==> src/rtl/ci_seq_pkg.sv <==
// Shared types and constants for the custom-instruction sequencer.
package ci_seq_pkg;

   localparam int DATA_W      = 32;
   localparam int DEF_TIMEOUT = 1024;

   // Single-precision operands used when exercising the evaluate responder
   localparam logic [DATA_W-1:0] FP_128 = 32'h4300_0000;
   localparam logic [DATA_W-1:0] FP_ONE = 32'h3F80_0000;

   typedef enum logic [2:0] {
      S_IDLE,
      S_ISSUE,
      S_WAIT,
      S_OUTPUT,
      S_FINISH
   } seq_state_t;

endpackage

==> src/rtl/ci_sample_buf.sv <==
// Sample store for the sequencer: synchronous write, asynchronous read.
// Storage is not reset; the owner's sample count says which entries are live.
module ci_sample_buf
   import ci_seq_pkg::*;
#(
   parameter int DEPTH = 16,
   parameter int AW    = $clog2(DEPTH)
) (
   input  logic              clock,
   input  logic              wr_en,
   input  logic [AW-1:0]     wr_idx,
   input  logic [DATA_W-1:0] wr_data,
   input  logic [AW-1:0]     rd_idx,
   output logic [DATA_W-1:0] rd_data
);

   logic [DATA_W-1:0] mem [DEPTH];

   // Write one entry per accepted host strobe
   always_ff @(posedge clock) begin
      if (wr_en) begin
         mem[wr_idx] <= wr_data;
      end
   end

   assign rd_data = mem[rd_idx];

endmodule

==> src/rtl/ci_sequencer.sv <==
// Custom-instruction initiator: buffers host samples, issues them one at a
// time over the start/done handshake, and streams each result out with its
// buffer index. Every transaction is bounded by a TIMEOUT-cycle watchdog.
module ci_sequencer
   import ci_seq_pkg::*;
#(
   parameter int DEPTH   = 16,
   parameter int TIMEOUT = DEF_TIMEOUT
) (
   input  logic                     clock,
   input  logic                     reset,
   input  logic                     clk_en,
   input  logic                     wr_en,
   input  logic [31:0]              wr_data,
   input  logic                     go,
   output logic                     busy,
   output logic [$clog2(DEPTH):0]   count,
   output logic                     run_done,
   output logic                     timeout_err,
   output logic                     ci_start,
   output logic [31:0]              ci_dataa,
   input  logic                     ci_done,
   input  logic [31:0]              ci_result,
   output logic                     res_valid,
   output logic [31:0]              res_data,
   output logic [$clog2(DEPTH)-1:0] res_index,
   input  logic                     res_ready
);

   localparam int AW = $clog2(DEPTH);
   localparam int CW = AW + 1;
   localparam int TW = $clog2(TIMEOUT) + 1;

   seq_state_t        state;
   logic [AW-1:0]     idx;
   logic [TW-1:0]     timer;

   logic              wr_ok;
   logic [CW-1:0]     count_after;
   logic              last_sample;
   logic              timer_expired;
   logic [AW-1:0]     rd_idx;
   logic [DATA_W-1:0] rd_data;
   logic [DATA_W-1:0] issue_data;

   // Host writes land only while idle and not full
   assign wr_ok       = clk_en & wr_en & (state == S_IDLE) & (count < CW'(DEPTH));
   assign count_after = count + {{(CW-1){1'b0}}, wr_ok};

   assign last_sample   = ({1'b0, idx} == (count - CW'(1)));
   assign timer_expired = (timer == TW'(TIMEOUT - 1));

   // The operand is registered on the edge that enters ISSUE, so the read
   // address looks ahead: entry 0 when leaving IDLE, idx+1 when leaving OUTPUT.
   assign rd_idx = (state == S_OUTPUT) ? (idx + AW'(1)) : '0;

   // A write and go in the same idle cycle with an empty buffer: the sample is
   // not in storage yet, so forward it straight to the operand register.
   assign issue_data = (wr_ok && (count == '0)) ? wr_data : rd_data;

   ci_sample_buf #(
      .DEPTH (DEPTH),
      .AW    (AW)
   ) u_buf (
      .clock   (clock),
      .wr_en   (wr_ok),
      .wr_idx  (count[AW-1:0]),
      .wr_data (wr_data),
      .rd_idx  (rd_idx),
      .rd_data (rd_data)
   );

   // Run-control FSM with registered handshake, status and result outputs
   always_ff @(posedge clock or posedge reset) begin
      if (reset) begin
         state       <= S_IDLE;
         idx         <= '0;
         timer       <= '0;
         count       <= '0;
         busy        <= 1'b0;
         run_done    <= 1'b0;
         timeout_err <= 1'b0;
         ci_start    <= 1'b0;
         ci_dataa    <= '0;
         res_valid   <= 1'b0;
         res_data    <= '0;
         res_index   <= '0;
      end else if (clk_en) begin
         ci_start <= 1'b0;
         run_done <= 1'b0;
         case (state)
            S_IDLE: begin
               count <= count_after;
               if (go) begin
                  if (count_after != '0) begin
                     state       <= S_ISSUE;
                     busy        <= 1'b1;
                     idx         <= '0;
                     timeout_err <= 1'b0;
                     ci_start    <= 1'b1;
                     ci_dataa    <= issue_data;
                  end else begin
                     run_done <= 1'b1;
                  end
               end
            end
            S_ISSUE: begin
               timer <= '0;
               state <= S_WAIT;
            end
            S_WAIT: begin
               if (ci_done) begin
                  res_data  <= ci_result;
                  res_index <= idx;
                  res_valid <= 1'b1;
                  state     <= S_OUTPUT;
               end else if (timer_expired) begin
                  timeout_err <= 1'b1;
                  run_done    <= 1'b1;
                  state       <= S_FINISH;
               end else begin
                  timer <= timer + TW'(1);
               end
            end
            S_OUTPUT: begin
               if (res_ready) begin
                  res_valid <= 1'b0;
                  if (last_sample) begin
                     run_done <= 1'b1;
                     state    <= S_FINISH;
                  end else begin
                     idx      <= idx + AW'(1);
                     ci_start <= 1'b1;
                     ci_dataa <= rd_data;
                     state    <= S_ISSUE;
                  end
               end
            end
            S_FINISH: begin
               count <= '0;
               busy  <= 1'b0;
               state <= S_IDLE;
            end
            default: begin
               busy  <= 1'b0;
               state <= S_IDLE;
            end
         endcase
      end
   end

endmodule

==> config.mk <==
export PLATFORM = asap7
export DESIGN_NAME = ci_sequencer
export DESIGN_NICKNAME = d
export VERILOG_FILES = /design/src/rtl/ci_seq_pkg.sv /design/src/rtl/ci_sample_buf.sv /design/src/rtl/ci_sequencer.sv
export SDC_FILE = /design/constraint.sdc
export NUM_CORES = 1
export LEC_CHECK = 0
export ABC_AREA = 1
export BUFFER_PORTS_ARGS = -buffer_cell BUFx3_ASAP7_75t_R
export CORE_UTILIZATION = 40
export CORNER = BC
export CTS_CLUSTER_DIAMETER = 8
export DETAILED_ROUTE_END_ITERATION = 10
export SLEW_MARGIN = 30
export SYNTH_ARGS = -nofsm -noshare
export SYNTH_HDL_FRONTEND = slang
export SYNTH_SLANG_ARGS = --single-unit
export TNS_END_PERCENT = 20
==> constraint.sdc <==
# times in ps, capacitances in fF
create_clock -name clock -period 320 [get_ports clock]
set_clock_uncertainty 10 [all_clocks]
set_input_delay 96 -clock clock [delete_from_list [all_inputs] [get_ports clock]]
set_output_delay 96 -clock clock [all_outputs]
set_load 1 [all_outputs]
-- Yosys cells after proc, flatten, opt, wreduce, memory -nomap -nowiden
Memories as Yosys holds them, arrays and structs flattened.
Cells that the tools add are included.
Widths: inputs -> output; s select.
- register bits after elaboration: 96
- bits of input ports: 71
- output and inout port bits: 78
- memories kept: 1
- word-level logic and storage cells: 103
- RAM bits: 512
- memories (memory ; words ; bits a word ; read ports ; clocked after Yosys merged registers in ; wr ports ; line ; source):
    u_buf.mem ; 16 ; 32 ; 1 ; 0 ; 1 ; ci_sample_buf.sv:17 ; logic [DATA_W-1:0] mem [DEPTH];
- magnitude comparators: 1
- equality and inequality tests: 15
- muxes and demuxes: 48
- bitwise operators: 4
- $add $sub $neg: 4
- reduce and logical (&&, ||, !) cells: 18
- operators by type and width (kind ; number):
    $mux 32 ; 5
    $pmux 32 s2 ; 1
    $mux 11 ; 2
    $pmux 11 s2 ; 1
    $mux 1 ; 20
    $mux 4 ; 5
    $mux 3 ; 6
    $ne 2x2->1 const B ; 7
    $pmux 3 s4 ; 1
    $reduce_and 4->1 ; 3
    $reduce_and 6->1 ; 2
    $add 11x1->11 const B ; 1
    $eq 11x10->1 const B ; 1
    $pmux 5 s2 ; 1
    $reduce_bool 2->1 ; 5
    $pmux 1 s2 ; 4
    $pmux 4 s2 ; 1
    $eq 3x2->1 const B ; 2
    $add 5x1->5 ; 1
    $eq 4x5->1 ; 1
    $logic_not 5->1 ; 1
    $lt 5x5->1 const B ; 1
    $reduce_and 5->1 ; 1
    $reduce_bool 5->1 ; 1
    other kinds (14) ; 16

-- Longest topological paths before layout
Gate-level depths: netlist (run 1).
- depth after elaboration: 8
- depth in mapped cells: 13

-- Hierarchy
Synthesis (run 1) repeated with hierarchy kept, for this count alone.
- cells, all modules: 3479
- area, all modules: 457.943 um2
- by module, submodules not included (module ; cells each ; area an instance (um2) ; times used ; seq. area each (um2)):
    ci_sample_buf ; 2827 ; 369.632 ; 1 ; 149.299
    ci_sequencer ; 652 ; 88.311 ; 1 ; 36.392

-- Worst setup path after synthesis (run 1)
No wires, ideal clock.
- path type: in2reg
- from: input port wr_en
- to: memory u_buf.mem[9][10]
- stages: 9
- library setup time: 7.8 ps
- arrival time: 249.9 ps
- required time: 302.2 ps
- setup slack: 52.3 ps
- cell sequence: NAND3x1 -> INVx1 -> AND2x4 -> NAND2x2 -> NOR2x2 -> NAND2x2 -> BUFx3 -> NOR2x1 -> AO21x1
- longest elaborated chain between the ends: 5
- RTL lines (item ; line ; source):
    from (decl) ; ci_sequencer.sv:13 ; input logic wr_en,
    $and 1x1->1 (3 in a row) ; ci_sequencer.sv:47 ; assign wr_ok = clk_en & wr_en & (state == S_IDLE) & (count < CW'(DEPTH));
    $mux 1 ; ci_sample_buf.sv:21 ; if (wr_en) begin
    $mux 1 (implied by the code) ; ci_sample_buf.sv:22 ; mem[wr_idx] <= wr_data;
    to (decl) ; ci_sample_buf.sv:17 ;
No other way between the ends.

-- Worst setup path in the final report (run 1)
- from: register state[1]
- to: register ci_dataa[27]
- longest elaborated chain between the ends: 8
- RTL lines (item ; line ; source):
    from (decl) ; ci_sequencer.sv:34 ; seq_state_t state;
    from (signal assigned) ; ci_sequencer.sv:76 ; state <= S_IDLE;
    from (signal assigned) ; ci_sequencer.sv:96 ; state <= S_ISSUE;
    from (signal assigned) ; ci_sequencer.sv:109 ; state <= S_WAIT;
    branches (longest 8 deep; another with $add 5x1->5) ; - ;
    to (signal assigned) ; ci_sequencer.sv:101 ; ci_dataa <= issue_data;
    to (signal assigned) ; ci_sequencer.sv:134 ; ci_dataa <= rd_data;
    to (decl) ; ci_sequencer.sv:21 ; output logic [31:0] ci_dataa,
Several ways; the timed one is not identified. The select of a mux whose other input is x is not followed.
A chain may end at the register's enable or synchronous reset.

==> results by group, run 1 <==
Run status
  • Outcome: finished clean

Place
  • RePlAce Congestion: 0.5690
  • Port Buf Inserts: 148
  • Dpl hpwl: 7701 um
  • Placed cell count: 4,376

Yosys
  • Top cell type's share of synthesized area: 31.33%
  • Mapped Cells: 3,931
  • Synthesis-stage register bit count: 608
  • Post-synthesis sequential area ratio: 38.97%
  • Warnings from Yosys: 1
  • Yosys top cell by area: DFFHQNx1
  • FFs w/ async S/R, synth: 15.79%
  • Main area contributors after synthesis: DFFHQNx1 (31%), AO21x1 (10%), AOI21x1 (9.7%), NOR2x1 (9.3%), DFFASRHQNx1 (7.6%)
  • Post-synth top flop: DFFHQNx1
  • Synthesized cell area: 476.5 um^2
  • Post-Syn Area per Cell: 0.1212 um^2
  • Synth unique cells: 40

Clock network
  • Clk buf depth: 3
  • Sink Count: 608
  • Clock Latency Late Sink: 77 ps
  • CTS tree: done
  • CTS buffer count: 41
  • H-tree levels: 2
  • Post-CTS Setup Bufs: 0
  • Clock Tree Root: BUFx8
  • Clock slew seen by the registers of the worst setup and hold paths: 14 ps

Die
  • Die Y: 36.51 um
  • Die area: 1333 um^2
  • Rows: 127
  • Chip width: 36.51 um
  • Core area: 1181 um^2
  • IO Count: 149
  • Initial Util: 40.34%

Worst setup path
  • Startpoint class of the critical path: register
  • CP arrival: 357 ps
  • WP data required: 368 ps
  • Crit. Startpoint: state[1]$_DFFE_PP0P_
  • CP Class: register to register
  • Worst Setup End Kind: register
  • Crit-path max FO: 26
  • RR Startpoint: state[1]$_DFFE_PP0P_

Global route
  • Global-route wire length before repair: 16,900 um
  • Total track usage: 10.12%
  • Vias in the first global route: 28,410
  • Pin count of the biggest net entering global routing: 129
  • Total grt overflow: 0

Timing
  • Fin crit share: 96.40%
  • Final Hold Viols: 0
  • RSZ-0062 raised after global routing: no
  • Final setup viols: 0
  • Final hold slack: 19.78 ps
  • Worst slew pin tran: 161.3 ps
  • Rel. slew slack: 49.59%
  • Max frequency: 3242 MHz
  • Max Slew Vio Count: 0
  • Setup TNS: 0 ps
  • Post-layout min period: 308.5 ps

Layout
  • Final core utilization: 43.92%
  • Non-Filler Instances: 4,451
  • Area growth syn-to-layout: 8.892%
  • Fillers: 6,121
  • Layout cell share with drive strength beyond 1: 11.52%
  • Diode count: 0
  • # nets final: 4,172

Pwr
  • Cell Pwr Density: 20,490 nW/um^2
  • Final Total Pwr: 10.63 mW
  • Leakage power: 328.0 nW
  • Max VDD drop: 9.592 mV

Worst hold path
  • Hold path startpoint: ci_result[0]
  • Worst Hold Class: input port to register

Route
  • Drt first-iter violations: 517
  • Final ANT Viol Nets: 0
  • Drt first pass iters: 5
  • Via/cell ratio: 7.319
  • DRC: 0
  • Wire length per cell: 2.559 um
  • Vias: 32,578
  • Detailed-route wire length: 11,390 um

Job
  • Max cap viols: 0
final timing paths:
kind,slack (ps),endpoint,cells past startpoint
hold reg to reg,30,timeout_err$_DFFE_PP0P_,1
setup / recovery,12,ci_dataa[27]$_DFFE_PP0P_,11
hold / removal,20,res_data[0]$_DFFE_PP0P_,2
max in group asynchronous,200,ci_dataa[18]$_DFFE_PP0P_,3
min in group asynchronous,21,res_data[10]$_DFFE_PP0P_,2
setup reg to reg,12,ci_dataa[27]$_DFFE_PP0P_,11
critical path, cell delays in order (launching register included):
cell,delay (ps)
DFFASRHQNx1,46
INVx2,16
NAND2x2,14
NOR2x2,21
AND2x4,31
INVx6,29
BUFx3,35
AOI21x1,16
OAI21x1,11
AOI21x1,17
OAI21x1,12
AOI21x1,10
where the power goes:
part	switching, mW	internal (mW)
clock	1.25	1.31
sequential	0.181	3.46
combinational	2.98	1.45
total	4.42	6.21
synthesized netlist by cell type, types with 3 or more instances:
cell / instances
INVx1: 647
NAND2x2: 17
INVx2: 10
NAND2x1: 378
BUFx6f: 24
AND2x4: 3
OAI21x1: 302
OR4x1: 6
XNOR2x2: 3
NAND3x1: 42
AND3x1: 70
NOR3x1: 35
NOR2x2: 5
BUFx5: 4
AO21x1: 564
DFFASRHQNx1: 96
DFFHQNx1: 512
BUFx2: 201
BUFx3: 54
NOR2x1: 507
AND2x2: 5
AOI21x1: 395
OAI22x1: 4
XOR2x2: 5
BUFx4f: 10
BUFx4: 4
OA21x2: 8
AO32x1: 3
repair_timing:
action                     4_1_cts  5_1_grt
resized for setup                0        1
setup endpoints to repair        0        6
hold buffers                     0        0
cell type report:
cell class / instances / area, um^2 / share of cell area (%)
multi-input combinational: 2366 / 237.0 / 45.68
sequential: 608 / 185.7 / 35.79
timing repair buffer: 330 / 34.23 / 6.598
inverter: 658 / 29.07 / 5.603
clock buffer: 51 / 14.01 / 2.700
tap: 318 / 9.273 / 1.787
clock inverter: 24 / 5.380 / 1.037
tie: 96 / 4.199 / 0.8093
cells by family after synthesis:
kind of cell / share of synthesized area (%)
AO/OA/AOI/OAI: 27.90
other: 0.009179
AND/OR/NAND/NOR: 21.42
flip-flops: 38.97
XOR/XNOR: 0.3427
buffers and inverters: 11.36
registers in the layout, summed over array words and instances (netlist names), 3 cells and up:
register / count
count: 5
u_buf.mem: 512
state: 3
ci_dataa: 32
timer: 11
res_index: 4
res_data: 32
idx: 4
layout by cell type, fill, tap and decap left out, types with 3 or more instances in the layout:
cell            n
XNOR2x2         3
BUFx2           5
BUFx6f         68
AO21x1        564
INVx5           4
BUFx24          4
CKINVDCx6p67    6
NOR2x2          6
INVx2           9
NOR3x1         35
OR4x1           5
NAND3x1        42
AND3x1         69
DFFHQNx1      512
TIEHIx1        96
DFFASRHQNx1    96
BUFx3         258
NAND2x2        19
INVx1         646
NAND2x1       376
NOR2x1        506
BUFx16f        38
OA21x2          8
OAI22x1         4
AO32x1          3
XOR2x2          5
AND2x2          5
INVx6           7
AOI21x1       395
AND2x4          3
BUFx8           5
OAI21x1       302
through the flow:
step / setup slack (ps) / cell area (um^2)
2_1_floorplan: 38.23 / 480.7
3_3_place_gp: -2.691 / 499.5
3_5_place_dp: -3.215 / 499.5
4_1_cts: 6.631 / 518.9
5_1_grt: 0.7709 / 518.9
6_report: 11.52 / 518.9
routing by layer:
layer	global-route usage, %	wire length, um
M4	1.624	863
M5	1.724	270
M7	0	0
M2	25.02	4743
M6	0	0
M3	20.70	5512
Power figures use the tool's default switching activity.
==> run 2, diff against run 1 <==
Settings changed: CORE_ASPECT_RATIO set to 1.4, CTS_BUF_LIST set to BUFx8_ASAP7_75t_R, PLACE_DENSITY set to 0.65.
==> run 2 against run 1 <==
Against the previous run: the run now ends with setup timing unresolved; via count is 0.25% lower; flip-flop and latch count stayed put; count of clock-buffer cells in the layout is 40 higher; sequential share of layout area is 0.086 points lower; sequential power hardly changed; die area is 0.15% higher; maximum frequency is 3.7% lower; first-iteration DRC count is 0.19% lower.
==> results by group, run 2 (synthesis results as in run 1) <==
Place
  • Dpl hpwl: 7800 um (was 7701 um)
  • Post-Place Worst Slack: 6.002 ps (was -3.215 ps)
  • DP Area: 502.1 um^2 (was 499.5 um^2)
  • Placed cell count: 4,445 (was 4,376)
  • RePlAce Congestion: 0.5761 (was 0.5690)
  • Port Buf Inserts: 148 (unchanged)

Layout
  • Diode count: 0 (unchanged)
  • Largest reg by FF count: u_buf.mem (unchanged)
  • # nets final: 4,214 (was 4,172)
  • Final core utilization: 44.12% (was 43.92%)
  • Area growth syn-to-layout: 9.155% (was 8.892%)
  • Commonest non-fill, non-tap cell in the layout: INVx1 (unchanged)
  • Non-Filler Instances: 4,572 (was 4,451)
  • Fillers: 6,084 (was 6,121)
  • Flip-flop count of the largest register after layout: 512 (unchanged)
  • Commonest non-fill, non-tap cells in the layout: INVx1 (671), AO21x1 (564), DFFHQNx1 (512) (was INVx1 (646), AO21x1 (564), DFFHQNx1 (512))
  • Layout cell share with drive strength beyond 1: 12.23% (was 11.52%)
  • Post-layout instance area: 520.1 um^2 (was 518.9 um^2)
  • Regs by FF count: u_buf.mem: 512 flops, ci_dataa: 32 flops, res_data: 32 flops (unchanged)

Die
  • Initial Util: 40.42% (was 40.34%)
  • Chip width: 31.17 um (was 36.51 um)
  • Rows: 150 (was 127)
  • Die area: 1335 um^2 (was 1333 um^2)
  • Die Y: 42.84 um (was 36.51 um)
  • Core area: 1179 um^2 (was 1181 um^2)
  • IO Count: 149 (unchanged)

Route
  • Via/cell ratio: 7.108 (was 7.319)
  • Detailed-route wire length: 11,060 um (was 11,390 um)
  • DRC: 0 (unchanged)
  • Final ANT Viol Nets: 0 (unchanged)
  • Wire length per cell: 2.419 um (was 2.559 um)
  • Drt first-iter violations: 516 (was 517)
  • Drt first pass iters: 4 (was 5)
  • Vias: 32,498 (was 32,578)

Global route
  • Pin count of the biggest net entering global routing: 43 (was 129)
  • Global-route wire length before repair: 16,700 um (was 16,900 um)
  • Vias in the first global route: 29,080 (was 28,410)
  • Total track usage: 9.950% (was 10.12%)
  • Total grt overflow: 0 (unchanged)

Timing
  • Setup WS post-layout: -0.3836 ps (was 11.52 ps)
  • Final setup viols: 1 (was 0)
  • Setup TNS: -0.3836 ps (was 0 ps)
  • Final Hold Viols: 0 (unchanged)
  • Rel. slew slack: 53.60% (was 49.59%)
  • Fin crit share: 100.1% (was 96.40%)
  • Worst slew pin tran: 148.5 ps (was 161.3 ps)
  • RSZ-0062 raised after global routing: no (unchanged)
  • Post-layout min period: 320.4 ps (was 308.5 ps)
  • Max frequency: 3121 MHz (was 3242 MHz)
  • Max Slew Vio Count: 0 (unchanged)

Pwr
  • Switching Share: 40.52% (was 41.53%)
  • Seq pwr share: 34.9% (was 34.2%)
  • Comb pwr share: 42.2% (was 41.7%)
  • Internal power: 6.203 mW (was 6.215 mW)
  • Cell Pwr Density: 20,050 nW/um^2 (was 20,490 nW/um^2)
  • Clock share of power: 23.0% (was 24.1%)
  • NetSw: 4.226 mW (was 4.415 mW)
  • Max VDD drop: 8.400 mV (was 9.592 mV)
  • Leakage power: 328.7 nW (was 328.0 nW)

Clock network
  • Clock Latency Late Sink: 72 ps (was 77 ps)
  • Clk buf depth: 3 (unchanged)
  • # resized after CTS: 0 (unchanged)
  • Post-CTS Setup Bufs: 0 (unchanged)
  • Clock slew seen by the registers of the worst setup and hold paths: 13 ps (was 14 ps)
  • Sink Count: 608 (unchanged)
  • CTS tree: done (unchanged)
  • H-tree levels: 3 (was 2)
  • Clock Tree Root: BUFx8 (unchanged)
  • CTS buffer count: 72 (was 41)
  • Hold-fix buffers, CTS: 0 (unchanged)

Worst setup path
  • Slowest stage cell, crit path: DFFASRHQNx1 (unchanged)
  • Startpoint class of the critical path: register (unchanged)
  • CP Class: register to register (unchanged)
  • Worst Setup End Kind: register (unchanged)
  • Crit path max-delay family: buffers and inverters (unchanged)
  • Buffer and inverter count on the worst path: 3 (unchanged)
  • Crit-path max FO: 25 (was 26)
  • CP most frequent cell: AOI21x1 (unchanged)
  • Crit-path max cell delay: 46 ps (about the same)
  • CP arrival: 366 ps (was 357 ps)
  • Crit-path cells: INVx2 -> NAND2x2 -> NOR2x2 -> AND2x4 -> INVx5 -> BUFx3 -> AOI21x1 -> OAI21x1 -> AOI21x1 -> OAI21x1 -> AOI21x1 (was INVx2 -> NAND2x2 -> NOR2x2 -> AND2x4 -> INVx6 -> BUFx3 -> AOI21x1 -> OAI21x1 -> AOI21x1 -> OAI21x1 -> AOI21x1)
  • WP data required: 366 ps (was 368 ps)

Worst hold path
  • Worst Hold Class: input port to register (unchanged)

Run status
  • Failing checks: setup timing
  • Outcome: complete, but fails checks (was finished clean)

Job
  • Max cap viols: 0 (unchanged)
[run 2: cell types whose count changed in the layout (fill, tap and decap cells not counted), sizes merged]
cell / change
BUF: +51
CKINVDC: -10
INV: +22
[run 2: worst paths after layout]
path / end / slack (ps) / start / depth (start not counted)
worst min register to register: timeout_err$_DFFE_PP0P_ / 30 / timeout_err$_DFFE_PP0P_ / 1
worst min-delay path: res_data[1]$_DFFE_PP0P_ / 26 / ci_result[1] / 2
min in group asynchronous: timer[4]$_DFFE_PP0P_ / 28 / reset / 2
worst max-delay path: ci_dataa[14]$_DFFE_PP0P_ / -0.4 / state[1]$_DFFE_PP0P_ / 11
max in group asynchronous: ci_dataa[10]$_DFFE_PP0P_ / 202 / reset / 3
worst max register to register: ci_dataa[14]$_DFFE_PP0P_ / -0.4 / state[1]$_DFFE_PP0P_ / 11
[run 2: layout make-up]
type / instances / area (um^2) / area share [%]
tie cells: 96 / 4.199 / 0.8073
well taps: 376 / 10.96 / 2.108
repair buffers: 341 / 35.20 / 6.767
inverters: 658 / 29.06 / 5.587
flip-flops and latches: 608 / 185.7 / 35.70
clock buffers: 91 / 15.92 / 3.061
multi-input cells: 2366 / 237.0 / 45.56
clock inverters: 36 / 2.143 / 0.4121
[run 2: worst register-to-register path, stage delays in order (launching register included)]
cell         delay [ps]
DFFASRHQNx1          46
INVx2                16
NAND2x2              15
NOR2x2               25
AND2x4               34
INVx5                30
BUFx3                64
AOI21x1              16
OAI21x1              10
AOI21x1              15
OAI21x1              14
AOI21x1              11
[run 2: through the flow]
step | hold WS, ps | power [mW]
finish | 26.34 | 10.43
global route | 19.90 | 10.74
CTS | 17.36 | 10.46
detailed placement | 29.41 | 8.127
global placement | 29.70 | 8.113
floorplan | 27.97 | 7.265
[run 2: power groups by stage]
| stage | registers (mW) | clock network [mW] | logic [mW] |
|---|---|---|---|
| floorplan | 3.70 | 0 | 3.56 |
| global placement | 3.72 | 0 | 4.39 |
| detailed placement | 3.73 | 0 | 4.40 |
| CTS | 3.64 | 2.41 | 4.41 |
| global route | 3.65 | 2.50 | 4.58 |
| finish | 3.64 | 2.39 | 4.40 |
[run 2: routing by layer]
layer	vias up	share of wire (%)	global-route usage (%)	routed length, um
M3	1462	51	21.33	5636
M5	2	1.6	1.698	172
M6	2	0	0	0
M4	145	8.8	2.018	968
M1	12671	-	-	-
M7	-	0.0090	0	1
M2	18216	39	23.07	4281
==> run 3, diff against run 2 <==
Settings changed: SYNTH_HIERARCHICAL set to 1, SYNTH_MINIMUM_KEEP_SIZE set to 0.
==> run 3 against run 2 <==
Against the previous run: the run still ends with setup timing unresolved; die area down 3.7%; critical path depth up 2; register-to-register slack worse by 5 ps; maximum frequency down 1.6%; global-route usage down 0.27 points; wire length down 5.6%; total power down 14%; critical path type unchanged; largest cell class unchanged.
==> results by group, run 3 <==
Run status
  • Outcome: complete, but fails checks (unchanged)
  • Failing checks: setup timing (unchanged)

Die
  • Initial Util: 40.39% (was 40.42%)
  • Chip width: 30.60 um (was 31.17 um)
  • Die area: 1286 um^2 (was 1335 um^2)
  • IO Count: 149 (unchanged)
  • Rows: 147 (was 150)
  • Die Y: 42.03 um (was 42.84 um)
  • Core area: 1134 um^2 (was 1179 um^2)

Clock network
  • H-tree levels: 3 (unchanged)
  • CTS buffer count: 69 (was 72)
  • CTS tree: done (unchanged)
  • Sink Count: 608 (unchanged)
  • Clk buf depth: 3 (unchanged)
  • Clock Latency Late Sink: 71 ps (was 72 ps)
  • Post-CTS Setup Bufs: 0 (unchanged)
  • Clock Tree Root: BUFx8 (unchanged)
  • Clock slew seen by the registers of the worst setup and hold paths: 13 ps (about the same)

Global route
  • Global-route wire length before repair: 15,620 um (was 16,700 um)
  • Pin count of the biggest net entering global routing: 43 (unchanged)
  • Total grt overflow: 0 (unchanged)
  • Vias in the first global route: 27,003 (was 29,080)
  • Total track usage: 9.679% (was 9.950%)

Worst setup path
  • Slowest stage cell, crit path: DFFASRHQNx1 (unchanged)
  • RR Startpoint: state[1]$_DFFE_PP0P_ (unchanged)
  • Crit-path cells: INVx4 -> AND3x1 -> AND2x6 -> BUFx6f -> BUFx24 -> NAND2x1 -> AOI21x1 -> AOI21x1 -> NAND2x1 -> NAND2x1 -> OA21x2 -> NOR3x1 -> NOR2x1 (was INVx2 -> NAND2x2 -> NOR2x2 -> AND2x4 -> INVx5 -> BUFx3 -> AOI21x1 -> OAI21x1 -> AOI21x1 -> OAI21x1 -> AOI21x1)
  • Crit-path max cell delay: 50 ps (was 46 ps)
  • Buffer and inverter count on the worst path: 3 (unchanged)
  • Worst Setup End Kind: register (unchanged)
  • Crit. Startpoint: state[1]$_DFFE_PP0P_ (unchanged)
  • Startpoint class of the critical path: register (unchanged)
  • Crit-path max FO: 42 (was 25)
  • Flop2flop setup slack: -5 ps (was -0.4 ps)
  • WP data required: 365 ps (was 366 ps)
  • CP arrival: 370 ps (was 366 ps)
  • Crit path max-delay family: simple AND/OR/NAND/NOR gates (was buffers and inverters)
  • CP most frequent cell: NAND2x1 (was AOI21x1)
  • CP Class: register to register (unchanged)

Layout
  • Regs by FF count: u_buf/mem: 512 flops, ci_dataa: 32 flops, res_data: 32 flops (was u_buf.mem: 512 flops, ci_dataa: 32 flops, res_data: 32 flops)
  • Flip-flop count of the largest register after layout: 512 (unchanged)
  • Non-Filler Instances: 4,084 (was 4,572)
  • # nets final: 3,743 (was 4,214)
  • Diode count: 0 (unchanged)
  • Commonest non-fill, non-tap cells in the layout: NAND2x1 (706), DFFHQNx1 (512), OA21x2 (464) (was INVx1 (671), AO21x1 (564), DFFHQNx1 (512))
  • Post-layout instance area: 495.7 um^2 (was 520.1 um^2)
  • Layout cell share with drive strength beyond 1: 25.51% (was 12.23%)
  • Commonest non-fill, non-tap cell in the layout: NAND2x1 (was INVx1)
  • Largest reg by FF count: u_buf/mem (was u_buf.mem)
  • Area growth syn-to-layout: 8.243% (was 9.155%)

Place
  • Dpl hpwl: 6821 um (was 7800 um)
  • RePlAce Congestion: 0.5619 (was 0.5761)
  • DP Area: 478.8 um^2 (was 502.1 um^2)
  • Port Buf Inserts: 148 (unchanged)
  • Placed cell count: 3,969 (was 4,445)

Yosys
  • Count leader, synth: NAND2x1 (was INVx1)
  • FFs w/ async S/R, synth: 15.79% (unchanged)
  • Post-Syn Area per Cell: 0.1316 um^2 (was 0.1212 um^2)
  • Mapped Cells: 3,479 (was 3,931)
  • Commonest cells in the netlist: NAND2x1 (706), DFFHQNx1 (512), OA21x2 (464) (was INVx1 (647), AO21x1 (564), DFFHQNx1 (512))
  • Post-synthesis sequential area ratio: 40.55% (was 38.97%)
  • Post-synth top flop: DFFHQNx1 (unchanged)
  • Synth unique cells: 42 (was 40)
  • Synthesized cell area: 457.9 um^2 (was 476.5 um^2)
  • Warnings from Yosys: 33 (was 1)
  • Yosys top cell by area: DFFHQNx1 (unchanged)
  • Main area contributors after synthesis: DFFHQNx1 (33%), NAND2x1 (13%), OA21x2 (10%), AOI21x1 (10%), DFFASRHQNx1 (7.9%) (was DFFHQNx1 (31%), AO21x1 (10%), AOI21x1 (9.7%), NOR2x1 (9.3%), DFFASRHQNx1 (7.6%))
  • Top cell type's share of synthesized area: 32.60% (was 31.33%)
  • Synthesis-stage register bit count: 608 (unchanged)

Timing
  • Max frequency: 3073 MHz (was 3121 MHz)
  • Setup TNS: -10.04 ps (was -0.3836 ps)
  • Rel. slew slack: 59.00% (was 53.60%)
  • Post-layout min period: 325.4 ps (was 320.4 ps)
  • Max Slew Vio Count: 0 (unchanged)
  • Fin crit share: 101.7% (was 100.1%)
  • Setup WS post-layout: -5.444 ps (was -0.3836 ps)
  • Worst slew pin tran: 131.2 ps (was 148.5 ps)
  • Final hold slack: 27.46 ps (was 26.34 ps)
  • Final setup viols: 2 (was 1)
  • Final Hold Viols: 0 (unchanged)
  • RSZ-0062 raised after global routing: yes (was no)

Route
  • Drt first-iter violations: 429 (was 516)
  • Final ANT Viol Nets: 0 (unchanged)
  • Vias: 30,112 (was 32,498)
  • Via/cell ratio: 7.373 (was 7.108)
  • Detailed-route wire length: 10,440 um (was 11,060 um)
  • Routed wl M4: 800 um (was 968 um)
  • Drt first pass iters: 4 (unchanged)
  • Wire length per cell: 2.556 um (was 2.419 um)
  • Routed wl M3: 5174 um (was 5636 um)
  • Wl on M2: 4255 um (was 4281 um)
  • DRC: 0 (unchanged)

Pwr
  • Clock share of power: 25.9% (was 23.0%)
  • Internal power: 6.002 mW (was 6.203 mW)
  • Leakage power: 339.3 nW (was 328.7 nW)
  • Max VDD drop: 5.220 mV (was 8.400 mV)
  • Seq pwr share: 41.1% (was 34.9%)
  • Cell Pwr Density: 18,050 nW/um^2 (was 20,050 nW/um^2)
  • NetSw: 2.947 mW (was 4.226 mW)
  • Switching Share: 32.93% (was 40.52%)
  • Final Total Pwr: 8.949 mW (was 10.43 mW)
  • Comb pwr share: 33.0% (was 42.2%)

Worst hold path
  • Hold path startpoint: ci_result[22] (was ci_result[1])
  • Worst Hold Class: input port to register (unchanged)

Job
  • Max cap viols: 0 (unchanged)
## run 3: cell count changes after synthesis, sizes merged, moves of 4 or more
cell / before / now
OAI22: 4 / 0
OR4: 6 / 35
AO21: 564 / 193
NAND3: 44 / 8
OA21: 8 / 464
NOR2: 512 / 284
NAND2: 395 / 727
BUF: 298 / 283
OAI21: 302 / 138
AND3: 72 / 30
INV: 658 / 237
AND2: 8 / 22
## run 3: path summary, 6_finish.rpt
path | cells past startpoint | end
min reg2reg | 1 | timeout_err$_DFFE_PP0P_
max in group asynchronous | 3 | timer[9]$_DFFE_PP0P_
min in group asynchronous | 2 | res_data[22]$_DFFE_PP0P_
min | 2 | res_data[22]$_DFFE_PP0P_
max reg2reg | 13 | ci_dataa[25]$_DFFE_PP0P_
max | 13 | ci_dataa[25]$_DFFE_PP0P_
## run 3: cell type report
class,count,area (um^2)
flip-flops and latches,608,185.7
clock buffers,89,15.57
multi-input cells,2350,234.8
inverters,237,10.82
repair buffers,310,32.60
well taps,368,10.73
tie cells,96,4.199
fillers,5595,638.1
clock inverters,26,1.312
## run 3: logic make-up (layout without fill, tap and decap cells)
family                    after synthesis  count (layout)  synth area share, %
AOI/OAI and AO/OA                    1195            1195                27.76
and+or+nand+nor                      1146            1146                23.12
DFF                                   608             608                40.55
buffers and inverters                 520             662                8.236
xor gates and xnor gates                9               9               0.3216
other                                   1              96             0.009551
## run 3: power groups by stage
| stage | clock network [mW] | registers [mW] | logic (mW) |
|---|---|---|---|
| floorplan | 0 | 3.75 | 2.40 |
| global placement | 0 | 3.77 | 2.94 |
| detailed placement | 0 | 3.77 | 2.95 |
| CTS | 2.34 | 3.68 | 2.96 |
| global route | 2.43 | 3.70 | 3.08 |
| finish | 2.31 | 3.68 | 2.96 |
## run 3: worst reg2reg max path: stages (launching register included)
cell and delay (ps):
DFFASRHQNx1 50, INVx4 7, AND3x1 20, AND2x6 25, BUFx6f 19, BUFx24 27
NAND2x1 68, AOI21x1 12, AOI21x1 11, NAND2x1 9, NAND2x1 11, OA21x2 18
NOR3x1 12, NOR2x1 10
## run 3: repair_timing
item / in CTS / in global routing
resized for setup: 1 / 0
hold buffers: 0 / 0
setup endpoints to repair: 1 / 1
## run 3: layer usage
layer | up-vias | part of all wire [%] | global-route usage, %
M6 | 0 | 0 | 0
M3 | 1337 | 50 | 20.17
M1 | 11594 | - | -
M5 | 2 | 2.0 | 2.008
M7 | - | 0 | 0
M2 | 17044 | 41 | 23.08
M4 | 135 | 7.7 | 1.750
## run 3: per-stage QoR
step	util (%)	setup WS [ps]
finish	43.72	-5.444
global route	43.72	-0.5946
CTS	43.72	6.006
detailed placement	42.23	8.223
global placement	42.23	9.858
floorplan	-	6.978
